File: config.mk
export PLATFORM = asap7
export DESIGN_NAME = addsub_div_ctrl
export DESIGN_NICKNAME = d
export VERILOG_FILES = /design/src/rtl/div_pkg.sv /design/src/rtl/addsub.sv /design/src/rtl/addsub_div_ctrl.sv
export SDC_FILE = /design/constraint.sdc
export NUM_CORES = 1
export LEC_CHECK = 0
export ABC_AREA = 1
export BUFFER_PORTS_ARGS = -buffer_cell BUFx2_ASAP7_75t_R
export CAP_MARGIN = 20
export CORE_ASPECT_RATIO = 1.25
export CORE_MARGIN = 1
export CORE_UTILIZATION = 57
export CORNER = WC
export DETAILED_ROUTE_END_ITERATION = 10
export PLACE_DENSITY = 0.81
export SYNTH_ARGS = -nofsm -noshare
export SYNTH_HDL_FRONTEND = slang
export SYNTH_SLANG_ARGS = --single-unit
export TNS_END_PERCENT = 20
File: constraint.sdc
# times in ps, capacitances in fF
create_clock -name clk -period 500 [get_ports clk]
set_input_delay 100 -clock clk [delete_from_list [all_inputs] [get_ports clk]]
set_output_delay 100 -clock clk [all_outputs]
set_load 1 [all_outputs]
File: src/rtl/div_pkg.sv
// Shared types and constants for the addsub-based divider controller.
package div_pkg;

  typedef enum logic [1:0] {
    IDLE = 2'd0,
    CALC = 2'd1,
    DONE = 2'd2
  } state_t;

  localparam int unsigned NIBBLE_W = 4;
  localparam logic [NIBBLE_W-1:0] DBZ_QUOT_DEFAULT = 4'hF;

endpackage

File: src/rtl/addsub.sv
// Existing 4-bit add/subtract unit.
//   A, B : operands
//   M    : 0 = add (A+B), 1 = subtract (A-B, two's complement)
//   S    : result
//   Cout : carry out; in subtract mode 1 means no borrow (A >= B)
module addsub
  import div_pkg::*;
(
  input  logic [NIBBLE_W-1:0] A,
  input  logic [NIBBLE_W-1:0] B,
  input  logic                M,
  output logic [NIBBLE_W-1:0] S,
  output logic                Cout
);

  logic [NIBBLE_W:0] sum;

  // Subtraction is A + ~B + 1.
  assign sum  = {1'b0, A} + {1'b0, B ^ {NIBBLE_W{M}}} + (NIBBLE_W+1)'(M);
  assign S    = sum[NIBBLE_W-1:0];
  assign Cout = sum[NIBBLE_W];

endmodule

File: src/rtl/addsub_div_ctrl.sv
// Unsigned 4-bit restoring divider that sequences the shared addsub unit,
// one trial subtraction per clock over four iterations.
//   clk, reset          : rising-edge clock, async active-high reset
//   start               : request; accepted only while ready
//   dividend, divisor   : operands, latched on accepted start
//   ready / busy / done : IDLE / CALC / one-cycle DONE state decodes
//   quotient, remainder : result, held until the next result
//   dbz                 : divide-by-zero flag for the last operation
module addsub_div_ctrl
  import div_pkg::*;
#(
  parameter logic [NIBBLE_W-1:0] DBZ_QUOT = DBZ_QUOT_DEFAULT
) (
  input  logic                clk,
  input  logic                reset,
  input  logic                start,
  input  logic [NIBBLE_W-1:0] dividend,
  input  logic [NIBBLE_W-1:0] divisor,
  output logic                ready,
  output logic                busy,
  output logic                done,
  output logic [NIBBLE_W-1:0] quotient,
  output logic [NIBBLE_W-1:0] remainder,
  output logic                dbz
);

  // Iteration count equals the addsub width.
  localparam int unsigned CALC_STEPS = NIBBLE_W;
  localparam int unsigned CNT_W      = $clog2(CALC_STEPS);

  state_t              state, state_next;
  logic [NIBBLE_W-1:0] r, r_next, q, q_next, d, d_next;
  logic [CNT_W-1:0]    cnt, cnt_next;
  logic [NIBBLE_W-1:0] quot_next, rem_next;
  logic                dbz_next;

  logic [NIBBLE_W-1:0] rs, r_step, q_step, s;
  logic                cout;
  logic                m;

  // The controller only ever compares, so the unit stays in subtract mode.
  assign m  = 1'b1;
  assign rs = {r[NIBBLE_W-2:0], q[NIBBLE_W-1]};

  addsub u_addsub (
    .A    (rs),
    .B    (d),
    .M    (m),
    .S    (s),
    .Cout (cout)
  );

  assign ready = (state == IDLE);
  assign busy  = (state == CALC);
  assign done  = (state == DONE);

  // State and datapath registers.
  always_ff @(posedge clk or posedge reset) begin
    if (reset) begin
      state     <= IDLE;
      r         <= '0;
      q         <= '0;
      d         <= '0;
      cnt       <= '0;
      quotient  <= '0;
      remainder <= '0;
      dbz       <= 1'b0;
    end else begin
      state     <= state_next;
      r         <= r_next;
      q         <= q_next;
      d         <= d_next;
      cnt       <= cnt_next;
      quotient  <= quot_next;
      remainder <= rem_next;
      dbz       <= dbz_next;
    end
  end

  // Next-state and datapath update.
  always_comb begin
    state_next = state;
    r_next     = r;
    q_next     = q;
    d_next     = d;
    cnt_next   = cnt;
    quot_next  = quotient;
    rem_next   = remainder;
    dbz_next   = dbz;

    // R never exceeds 7 before the shift, so Cout alone decides the bit.
    r_step = cout ? s : rs;
    q_step = {q[NIBBLE_W-2:0], cout};

    case (state)
      IDLE: begin
        if (start) begin
          if (divisor != '0) begin
            r_next     = '0;
            q_next     = dividend;
            d_next     = divisor;
            cnt_next   = CNT_W'(CALC_STEPS - 1);
            state_next = CALC;
          end else begin
            quot_next  = DBZ_QUOT;
            rem_next   = dividend;
            dbz_next   = 1'b1;
            state_next = DONE;
          end
        end
      end
      CALC: begin
        r_next   = r_step;
        q_next   = q_step;
        cnt_next = cnt - CNT_W'(1);
        if (cnt == '0) begin
          quot_next  = q_step;
          rem_next   = r_step;
          dbz_next   = 1'b0;
          state_next = DONE;
        end
      end
      DONE:    state_next = IDLE;
      default: state_next = IDLE;
    endcase
  end

endmodule

# [Word-level counts from Yosys, hierarchy flattened]
# Cells that the tools add are included.
[classes] addsub=3 eq_ne=6 muxes=26 bitwise=1 n_reduce_logical=8
[op_table] op="$mux W4" count=9
[op_table] op="$pmux W4 S2" count=3
[op_table] op="$mux W2" count=5
[op_table] op="$pmux W2 S2" count=2
[op_table] op="$mux W3" count=2
[op_table] op="$pmux W3 S2" count=1
[op_table] op="$reduce_and A3 Y1" count=2
[op_table] op="$add A4 B4 Y5" count=1
[op_table] op="$add A5 B1 Y5 const B" count=1
[op_table] op="$logic_not A2 Y1" count=2
[op_table] op="$ne A2 B1 Y1 const B" count=2
[op_table] op="$ne A2 B2 Y1 const B" count=2
[op_table] op="$not A4 Y4" count=1
[op_table] op="$reduce_and A4 Y1" count=1
[op_table] op="$reduce_bool A4 Y1" count=1
[op_table] op="$mux W1" count=3
[op_table] op="$eq A2 B1 Y1 const B" count=1
[op_table] op="$eq A2 B2 Y1 const B" count=1
[op_table] op="$pmux W1 S2" count=1
[op_table] op="$reduce_and A2 Y1" count=1
[op_table] op="$reduce_bool A2 Y1" count=1
[op_table] op="$sub A2 B1 Y2 const B" count=1
[totals] ff_bits=24 input_bits=11 elab_cells=52

# [Longest topological paths before layout]
# Gate-level depths: netlist of run 1.
[logic_depth] ltp_word=6 mapped_depth=10

# [Modules after synthesis]
# From an unflattened synthesis of run 1, not the netlist that was laid out.
[hier_totals] cells_unflattened=175 hier_area_um2=23.007
[by_module_without_submodules] module="addsub_div_ctrl" n_inst=1 cells_each=149 area_each_um2=20.091 seq_area_each_um2=9.098
[by_module_without_submodules] module="addsub" n_inst=1 cells_each=26 area_each_um2=2.916 seq_area_each_um2=0.000

# [Worst setup path after synthesis of run 1]
# OpenSTA, ideal clock, no wires.
[synth_path] path_type="register to register" start="register d[0]" end="register remainder[1]" t_arrival_ps=365.7 t_required_ps=463.1 setup_slack_ps=97.4 path_stages_with_launch=9 path_cell_list="DFFASRHQNx1 -> NOR2x1 -> FAx1 -> INVx1 -> AOI21x1 -> OAI21x1 -> AND2x2 -> OAI21x1 -> AOI21x1"
[synth_via] elab_chain_cells=6
[synth_lines] item="start: declaration" line="addsub_div_ctrl.sv:32" text="logic [NIBBLE_W-1:0] r, r_next, q, q_next, d, d_next;"
[synth_lines] item="start signal: assignment" line="addsub_div_ctrl.sv:72" text="d <= d_next;"
[synth_lines] item="$not A4 Y4 (no source line)"
[synth_lines] item="$add A4 B4 Y5" line="addsub.sv:19" text="assign sum = {1'b0, A} + {1'b0, B ^ {NIBBLE_W{M}}} + (NIBBLE_W+1)'(M);"
[synth_lines] item="$add A5 B1 Y5" line="addsub.sv:19"
[synth_lines] item="$mux W4" line="addsub_div_ctrl.sv:92" text="r_step = cout ? s : rs;"
[synth_lines] item="$mux W4" line="addsub_div_ctrl.sv:116" text="if (cnt == '0) begin"
[synth_lines] item="$pmux W4 S2" line="addsub_div_ctrl.sv:95" text="case (state)"
[synth_lines] item="end signal: assignment" line="addsub_div_ctrl.sv:75" text="remainder <= rem_next;"
[synth_lines] item="end: declaration" line="addsub_div_ctrl.sv:23" text="output logic [NIBBLE_W-1:0] remainder,"
# Every way passes these cells. The select of a mux whose other input is x is not followed.
# A chain may end at the register's enable or synchronous reset.

# [Final worst setup path of run 1]
[layout_path] start="register state[0]" end="output busy"
[layout_via] elab_chain_cells=1
[layout_lines] item="start: declaration" line="addsub_div_ctrl.sv:31" text="state_t state, state_next;"
[layout_lines] item="start signal: assignment" line="addsub_div_ctrl.sv:69" text="state <= state_next;"
[layout_lines] item="$eq A2 B1 Y1" line="addsub_div_ctrl.sv:54" text="assign busy = (state == CALC);"
[layout_lines] item="end: declaration" line="addsub_div_ctrl.sv:20" text="output logic busy,"
# Every way passes these cells.

==> summary.txt, run 1 <==
worst hold slack: 47.4 ps
CTS tree: done
pwr dens: 11200 mW/mm^2
# rows: 25
Final Util: 0.702
share of layout cells above drive strength 1: 0.260
Startpoint Class: register
post-synth top area share: 0.426
pre-CTS setup slack: 59.5 ps
top post-synthesis cells by area: DFFASRHQNx1, AOI21x1, NAND2x1
RSZ-0062 raised after global routing: no
root buf cell: BUFx2
r2r worst-path depth: 9
crit share post-route: 0.954
detailed-route DRC error count: 0
Max Cap Viol: 0
Rel. slew slack: 0.502
ANT cells: 0
Mapped Avg Cell Area: 0.134 um^2
sequential share of the synthesized area: 0.426
Synth Warn #: 1
CTS sink cnt: 24
drt wl/cell: 1.34 um
core box area: 36.5 um^2
Post-Route Skew: 7.51 ps
port bufs: 22
htree depth: 1
final worst slack: 22.9 ps
Reg clk slew, reported paths: 63 ps
Antenna Nets Post-Route: 0
r2r startpoint: d[0]
drt pass-1 iters: 2
clock period minus worst slack: 477 ps
Switch Pwr: 129 uW
CP Class: reg -> out
most frequent cells in the layout: BUFx2, INVx1, DFFASRHQNx1, TIEHIx1, NAND2x1
Netlist cell types: 27
Synth Cell Area: 21.4 um^2
Skew-Pair Late Insertion Delay: 73 ps
dpl cells: 252
Hold Path End: d[0]
vias in the first global route: 1374
Seq pwr share: 0.319
die area: 66.1 um^2
Synth area leader: DFFASRHQNx1
Logic pwr share: 0.600
worst hold-check path type: in -> reg
status: complete, no violations
1st-iter DRT viols: 5
total grt overflow: 0
Final nets: 221
nature of the critical path endpoint: primary output
Detailed Route WL: 345 um
first-pass GRT wire length: 596 um
Gate Count Post-Synth: 159
post_cts resized: 0
routed vias/inst: 5.33
commonest non-fill, non-tap cell in the layout: BUFx2
hold path depth: 3
Clk pwr share: 0.081
Req. time, crit path: 400 ps
Slew Limit Fails: 0
Max Fclk: 2100 MHz
final setup fails: 0
Ports: 23
FF-to-FF setup slack: 62 ps
hpwl dp: 279 um
Final Hold Viols: 0
largest net degree at the start of global routing: 25
Max clock buf depth: 2
critical path arrival: 377 ps
post-synthesis to final-layout area growth: 19.6%
Setup Fix Bufs, Post-CTS: 1
Leak: 0.215 uW
worst slew pin tran: 159 ps
Crit Reg-Reg Endpoint: remainder[3]
post-route insts no fill: 258
internal power: 158 uW
CTS Hold Bufs: 0
hold wc startpoint: divisor[0]
Crit Path Max Fanout: 10
Initial Utilization: 0.586
Num CTS Buffers: 3
GRT Total Usage: 0.0680
chip height: 8.85 um
Die W: 7.48 um
Net Sw Frac: 0.450
sum of negative setup slack: 0 ps
Vias: 1376
GPL Wtd Cong: 0.489
#FFs+latches synth: 24
Worst IR Drop VDD: 5360 uV
-- registers in the layout (all words and copies together) (netlist names) --
register   count
dbz            1
quotient       4
state          2
d              4
remainder      4
r              3
cnt            2
q              4
-- layout make-up --
cell class                 instances  area [um^2]
sequential                        24         9.10
clock buffer                       4        0.394
timing repair buffer              26         1.90
tie                               24         1.05
inverter                          32         1.52
fill                             198         10.9
multi-input combinational         98         10.2
tap                               50         1.46
-- routing by layer --
| layer | GRT usage | wire length (um) | up-vias |
|---|---|---|---|
| M1 | - | - | 563 |
| M2 | 0.147 | 131 | 746 |
| M3 | 0.147 | 182 | 58 |
| M4 | 0.0172 | 23 | 9 |
| M5 | 0.0172 | 7 | 0 |
| M6 | 0 | 0 | 0 |
| M7 | 0 | 0 | - |
-- Yosys cell counts --
master and number:
AO22x2 1, NOR2x2 1, AND4x1 1, XOR2x2 2
INVx2 1, AO21x1 9, NOR2x1 13, INVx3 2
TIEHIx1 1, DFFASRHQNx1 24, XNOR2x2 1, AOI21x1 17
AND2x2 12, OAI21x1 12, NAND3x1 1, INVx1 28
BUFx12f 1, AND3x1 4, BUFx4f 1, AOI22x1 1
NAND2x2 2, INVx4 1, BUFx3 2, OR4x1 1
FAx1 1, OA21x2 1, NAND2x1 18
-- critical path, stage by stage, from the launching register on --
cell and delay, ps:
DFFASRHQNx1 111, INVx3 24, NAND2x2 21, BUFx2 61, INVx3 43, BUFx2 42
-- worst max path at each step --
stage | from | endpoint | slack, ps
after floorplan | d[0] | remainder[1] | 97
after global placement | state[0] | quotient[0] | 64
after detailed placement | state[0] | quotient[0] | 59
after CTS | state[1] | busy | 3
after global routing | state[0] | busy | 9
final | state[0] | busy | 23
-- through the flow --
stage | area [um^2] | power, uW
floorplan | 22.4 | 244
global placement | 25.0 | 261
detailed placement | 25.0 | 264
CTS | 25.5 | 287
global route | 25.6 | 300
finish | 25.6 | 287
-- power groups by stage --
| stage | registers [uW] | logic, uW | clock network (uW) |
|---|---|---|---|
| detailed placement | 94.8 | 169 | 0 |
| CTS | 92.4 | 172 | 23.4 |
| finish | 91.4 | 172 | 23.3 |
| floorplan | 92.5 | 151 | 0 |
| global placement | 94.0 | 167 | 0 |
| global route | 93.4 | 182 | 24.6 |
-- cells by family after synthesis --
| logic type | after synthesis | synth area share |
|---|---|---|
| simple gates | 53 | 0.230 |
| compound gates | 41 | 0.214 |
| buf+inv | 36 | 0.0969 |
| flops | 24 | 0.426 |
| xor+xnor | 3 | 0.0225 |
| fa+ha+maj | 1 | 0.00955 |
| other cells | 1 | 0.00205 |
Note: power is estimated with default switching activity, not from simulation.
==> inputs of run 2 (changes only) <==
- CAP_MARGIN: 20 -> not set
- CELL_PAD_IN_SITES_DETAIL_PLACEMENT: not set -> 1
- CELL_PAD_IN_SITES_GLOBAL_PLACEMENT: not set -> 1
- CORE_UTILIZATION: 57 -> 45
- PLACE_DENSITY: 0.81 -> not set
- PLACE_DENSITY_LB_ADDON: not set -> 0.1
==> run 2 against run 1 <==
Final cell count rose by 2.3%. Sequential power rose by 0.5%. Critical path depth did not move. Wire length rose by 12%. Largest power group unchanged. Sequential cell count did not move. Utilization fell by 14 points.
==> summary.txt, run 2 (synthesis results as in run 1) <==
status: complete, no violations
htree depth: 1 (unchanged)
Startpoint Class: register
DP Area: 25.2 um^2 (+0.70%)
Antenna Nets Post-Route: 0 (unchanged)
ANT cells: 0 (unchanged)
Crit Reg-Reg Endpoint: remainder[3]
chip height: 9.71 um (+9.7%)
CTS Hold Bufs: 0 (unchanged)
# rows: 28 (+12%)
crit share post-route: 0.959 (+0.00477)
critical path arrival: 379 ps (+2 ps)
RSZ-0062 raised after global routing: no
1st-iter DRT viols: 7 (+2)
GRT Total Usage: 0.0644 (-0.00364)
Worst IR Drop VDD: 1920 uV (-64%)
FF-to-FF setup slack: 64 ps (+2 ps)
multi-input logic area: 10.2 um^2 (unchanged)
GPL Wtd Cong: 0.506 (+3.6%)
Setup Fix Bufs, Post-CTS: 2 (+1)
CTS tree: done
drt wl/cell: 1.46 um (+9.3%)
drt pass-1 iters: 2 (unchanged)
Final nets: 221 (unchanged)
Final Util: 0.558 (-0.143)
final setup fails: 0 (unchanged)
Die W: 8.16 um (+9.2%)
Crit. Startpoint: state[0]
Crit Path Max Fanout: 10 (unchanged)
pwr dens: 11200 mW/mm^2 (-0.36%)
Rel. slew slack: 0.249 (-0.253)
FF+latch area: 9.10 um^2 (unchanged)
post_cts resized: 0 (unchanged)
Final Hold Viols: 0 (unchanged)
first-pass GRT wire length: 654 um (+9.7%)
detailed-route DRC error count: 0 (unchanged)
Req. time, crit path: 400 ps (about the same)
Leak: 0.215 uW (unchanged)
r2r worst-path depth: 10 (+1)
CTS sink cnt: 24 (unchanged)
Finished Cell Area: 25.7 um^2 (+0.68%)
Max Fclk: 2090 MHz (-0.50%)
post-synthesis to final-layout area growth: 20.5%
sum of negative setup slack: 0 ps (unchanged)
Slew Limit Fails: 0 (unchanged)
port bufs: 22 (unchanged)
worst slew pin tran: 240 ps (+80.9 ps)
total grt overflow: 0 (unchanged)
Initial Utilization: 0.463 (-0.123)
Vias: 1384 (+0.58%)
number of fillers in the final layout: 359 (+81%)
die area: 79.2 um^2 (+20%)
vias in the first global route: 1411 (+2.7%)
post-route insts no fill: 264 (+2.3%)
core box area: 46.1 um^2 (+27%)
largest net degree at the start of global routing: 18 (-28%)
Post-Route Skew: 7.18 ps (-0.330 ps)
dpl cells: 258 (+2.4%)
clock period minus worst slack: 479 ps (+2.38 ps)
nature of the critical path endpoint: primary output
Reg clk slew, reported paths: 62 ps (about the same)
Detailed Route WL: 386 um (+12%)
Max clock buf depth: 2 (unchanged)
routed vias/inst: 5.24 (-1.7%)
Max Cap Viol: 0 (unchanged)
CP Class: reg -> out
worst hold-check path type: in -> reg
hpwl dp: 322 um (+16%)
r2r startpoint: q[3]
Ports: 23 (unchanged)
commonest non-fill, non-tap cell in the layout: BUFx2
Skew-Pair Late Insertion Delay: 73 ps (about the same)
most frequent cells in the layout: BUFx2, INVx1, DFFASRHQNx1, TIEHIx1, NAND2x1
Setup crit end: busy
root buf cell: BUFx2
share of layout cells above drive strength 1: 0.260 (unchanged)
Num CTS Buffers: 3 (unchanged)
[run 2: cell counts in the layout (fill, tap and decap cells not counted)]
No cell type changed its count.
[run 2: cell type report]
class,count,share of cell area
inverter,32,0.0589
tap,56,0.0634
multi-input combinational,98,0.395
tie,24,0.0408
sequential,24,0.353
timing repair buffer,26,0.0736
clock buffer,4,0.0153
[run 2: how the worst min path moves through the flow]
stage,from,end,slack [ps],depth (start not counted)
2_1_floorplan,quotient[1],quotient[1],81,1
3_3_place_gp,quotient[3],quotient[3],84,1
3_5_place_dp,quotient[1],quotient[1],85,1
4_1_cts,divisor[0],d[0],48,3
5_1_grt,divisor[0],d[0],46,3
6_report,divisor[0],d[0],49,3
[run 2: report_power, final]
part,switching (uW),internal (uW)
Combinational,99.3,73.1
Clock,13.1,10.1
Sequential,17.5,74.4
Total,130,158
[run 2: critical path, stage by stage (launching register included)]
cell and delay (ps):
DFFASRHQNx1 113, INVx3 25, NAND2x2 21, BUFx2 60, INVx3 43, BUFx2 43
[run 2: layer usage]
| layer | share of wire | vias up | wire length, um | track usage |
|---|---|---|---|---|
| M4 | 0.065 | 15 | 25 | 0.0182 |
| M1 | - | 563 | - | - |
| M7 | 0 | - | 0 | 0 |
| M6 | 0 | 0 | 0 | 0 |
| M3 | 0.55 | 50 | 212 | 0.147 |
| M5 | 0.028 | 0 | 11 | 0.0222 |
| M2 | 0.35 | 756 | 136 | 0.124 |
[run 2: through the flow]
stage	setup WS [ps]	hold WS (ps)	power (uW)
2_1_floorplan	97.4	80.9	244
3_3_place_gp	61.7	83.7	263
3_5_place_dp	53.8	84.6	265
4_1_cts	20.8	48.2	290
5_1_grt	3.36	45.8	301
6_report	20.5	49.4	288
==> inputs of run 3 (changes only) <==
- ABC_AREA: 1 -> not set
- CORE_UTILIZATION: 45 -> 46
==> run 3 against run 2 <==
Design area fell by 3.9%. Combinational power down 10%. Register-to-register slack worse by 29 ps. Maximum frequency increased by 3.0%. Die area fell by 5.3%. Synthesized cell count decreased by 13%. Power is 5.2% lower.
==> summary.txt, run 3 <==
status: complete, no violations
#FFs+latches synth: 24 (unchanged)
FF+latch area: 9.10 um^2 (unchanged)
number of fillers in the final layout: 325 (-9.5%)
CP Class: reg -> reg
GPL Wtd Cong: 0.523 (+3.3%)
CTS sink cnt: 24 (unchanged)
Startpoint Class: register
total grt overflow: 0 (unchanged)
largest net degree at the start of global routing: 15 (-3)
1st-iter DRT viols: 20 (+13)
Synth Cell Area: 20.4 um^2 (-4.8%)
Initial Utilization: 0.474 (+0.0110)
Finished Cell Area: 24.8 um^2 (-3.9%)
pre-CTS setup slack: 47.1 ps (-6.77 ps)
CTS tree: done
hpwl dp: 325 um (+0.93%)
RSZ-0062 raised after global routing: no
critical path arrival: 515 ps (+136 ps)
Post-Route Skew: 7.42 ps (+0.243 ps)
commonest non-fill, non-tap cell in the layout: BUFx2
routed vias/inst: 5.88 (+12%)
Switch Pwr: 110 uW (-15%)
adder-cell share of the synthesized area: 0.0100 (+0.000479)
chip height: 9.44 um (-2.8%)
Mapped Avg Cell Area: 0.146 um^2 (+8.9%)
core box area: 42.9 um^2 (-7.0%)
DP Area: 24.1 um^2 (-4.5%)
clock period minus worst slack: 466 ps (-13.9 ps)
Detailed Route WL: 407 um (+5.4%)
Leak: 0.216 uW (+0.35%)
Seq pwr share: 0.345 (+0.026)
Max Fclk: 2150 MHz (+3.0%)
simple logic cell fraction of the synthesized area: 0.189 (-0.0408)
Gate Count Post-Synth: 139 (-13%)
Max clock buf depth: 2 (unchanged)
Antenna Nets Post-Route: 0 (unchanged)
Final Hold Viols: 0 (unchanged)
Reg clk slew, reported paths: 64 ps (+2 ps)
Clk pwr share: 0.086 (+0.005)
post-synth top area share: 0.447 (+0.0213)
worst hold-check path type: in -> async
pwr dens: 11000 mW/mm^2 (-1.5%)
Slew Limit Fails: 0 (unchanged)
Max Cap Viol: 0 (unchanged)
Synth Flop Type: DFFASRHQNx1
share of layout cells above drive strength 1: 0.346 (+0.0859)
most frequent cells in the layout: BUFx2, DFFASRHQNx1, TIEHIx1
final worst slack: 34.5 ps (+13.9 ps)
port bufs: 22 (unchanged)
Final nets: 204 (-7.7%)
Logic pwr share: 0.569 (-0.031)
Skew-Pair Late Insertion Delay: 74 ps (about the same)
largest family of logic cells by synthesized area: compound AO/OA/AOI/OAI gates
worst slew pin tran: 142 ps (-98.7 ps)
root buf cell: BUFx2
most frequent cells after synthesis: DFFASRHQNx1, INVx1, NAND2x1
top post-synthesis cells by area: DFFASRHQNx1, NAND2x1, AO21x1
# rows: 27 (-3.6%)
most frequent cell after synthesis: DFFASRHQNx1
asr flop ratio synth: 1.00 (unchanged)
final setup fails: 0 (unchanged)
sequential share of the synthesized area: 0.447 (+0.0213)
Netlist cell types: 35 (+30%)
Num CTS Buffers: 3 (unchanged)
Vias: 1441 (+4.1%)
die area: 75.0 um^2 (-5.3%)
compound-cell area share of the yosys netlist: 0.247 (+0.0336)
Worst IR Drop VDD: 4040 uV (+110%)
Ports: 23 (unchanged)
first-pass GRT wire length: 664 um (+1.5%)
post-synthesis xor/xnor area fraction: 0.0158 (-0.00675)
Synth Warn #: 1 (unchanged)
htree depth: 1 (unchanged)
WL M4: 33 um (+32%)
Routed M2 length: 131 um (-3.7%)
internal power: 162 uW (+2.7%)
detailed-route DRC error count: 0 (unchanged)
routed wl M3: 231 um (+9.0%)
Net Sw Frac: 0.405 (-0.0462)
nature of the critical path endpoint: register
crit share post-route: 0.931 (-0.0279)
post_cts resized: 0 (unchanged)
Synth area leader: DFFASRHQNx1
vias in the first global route: 1407 (-0.28%)
ANT cells: 0 (unchanged)
Crit Path Max Fanout: 5 (-5)
post-synthesis to final-layout area growth: 21.6%
multi-input logic area: 9.40 um^2 (-7.5%)
sum of negative setup slack: 0 ps (unchanged)
Req. time, crit path: 550 ps (+150 ps)
Die W: 7.95 um (-2.6%)
Rel. slew slack: 0.558 (+0.308)
drt pass-1 iters: 3 (+1)
GRT Total Usage: 0.0713 (+0.00690)
drt wl/cell: 1.66 um (+14%)
run 3: through the flow:
stage          power [uW]  cells  utilization  hold WS (ps)
4_1_cts               271    241        0.570          47.3
5_1_grt               284    245        0.577          47.2
3_3_place_gp          245    237        0.561          83.2
2_1_floorplan         226    162            -          80.3
6_report              273    245        0.577          46.2
3_5_place_dp          248    237        0.561          84.1
run 3: path summary, 6_finish.rpt:
check	from	endpoint	slack (ps)	cells after the start
max	q[3]	remainder[1]	34	8
min	reset	cnt[0]	46	2
max reg2reg	q[3]	remainder[1]	34	8
min reg2reg	remainder[2]	remainder[2]	81	1
max in group asynchronous	reset	r[2]	320	3
min in group clk	divisor[2]	d[2]	51	2
run 3: kinds of logic (layout without fill, tap and decap cells):
logic type                 Yosys count  in the layout
AOI/OAI and AO/OA                   44             44
and+or+nand+nor                     41             41
buffers and inverters               26             55
DFF                                 24             24
xor gates and xnor gates             2              2
adders and majority gates            1              1
other                                1             24
run 3: layer usage:
metal,global-route usage,part of all wire,vias up
M7,0,0,-
M6,0,0,0
M5,0.0221,0.027,0
M4,0.0202,0.081,13
M3,0.161,0.57,62
M2,0.139,0.32,822
M1,-,-,544
run 3: area by class of cell:
| class | instances | area share |
|---|---|---|
| flip-flops and latches | 24 | 0.367 |
| repair buffers | 29 | 0.0854 |
| inverters | 22 | 0.0453 |
| multi-input cells | 88 | 0.380 |
| tie cells | 24 | 0.0424 |
| clock buffers | 4 | 0.0159 |
| well taps | 54 | 0.0636 |
run 3: power groups by stage:
| stage | sequential (uW) | combinational [uW] | clock (uW) |
|---|---|---|---|
| 2_1_floorplan | 92.4 | 133 | 0 |
| 3_3_place_gp | 97.3 | 148 | 0 |
| 3_5_place_dp | 97.9 | 150 | 0 |
| 4_1_cts | 96.4 | 151 | 23.7 |
| 5_1_grt | 95.6 | 164 | 24.8 |
| 6_report | 94.0 | 155 | 23.5 |
run 3: what timing repair did:
item,in CTS,in global routing
endpoints found under the setup margin,0,1
setup buffers,0,4
hold buffers,0,0
run 3: worst max-delay path, cell delays in order (launching register included):
cell and delay [ps]:
DFFASRHQNx1 99, INVx1 28, NOR2x1 25, FAx1 64, NOR2x1 31, AO221x1 71
NAND2x1 41, OA211x2 50, OA22x2 33
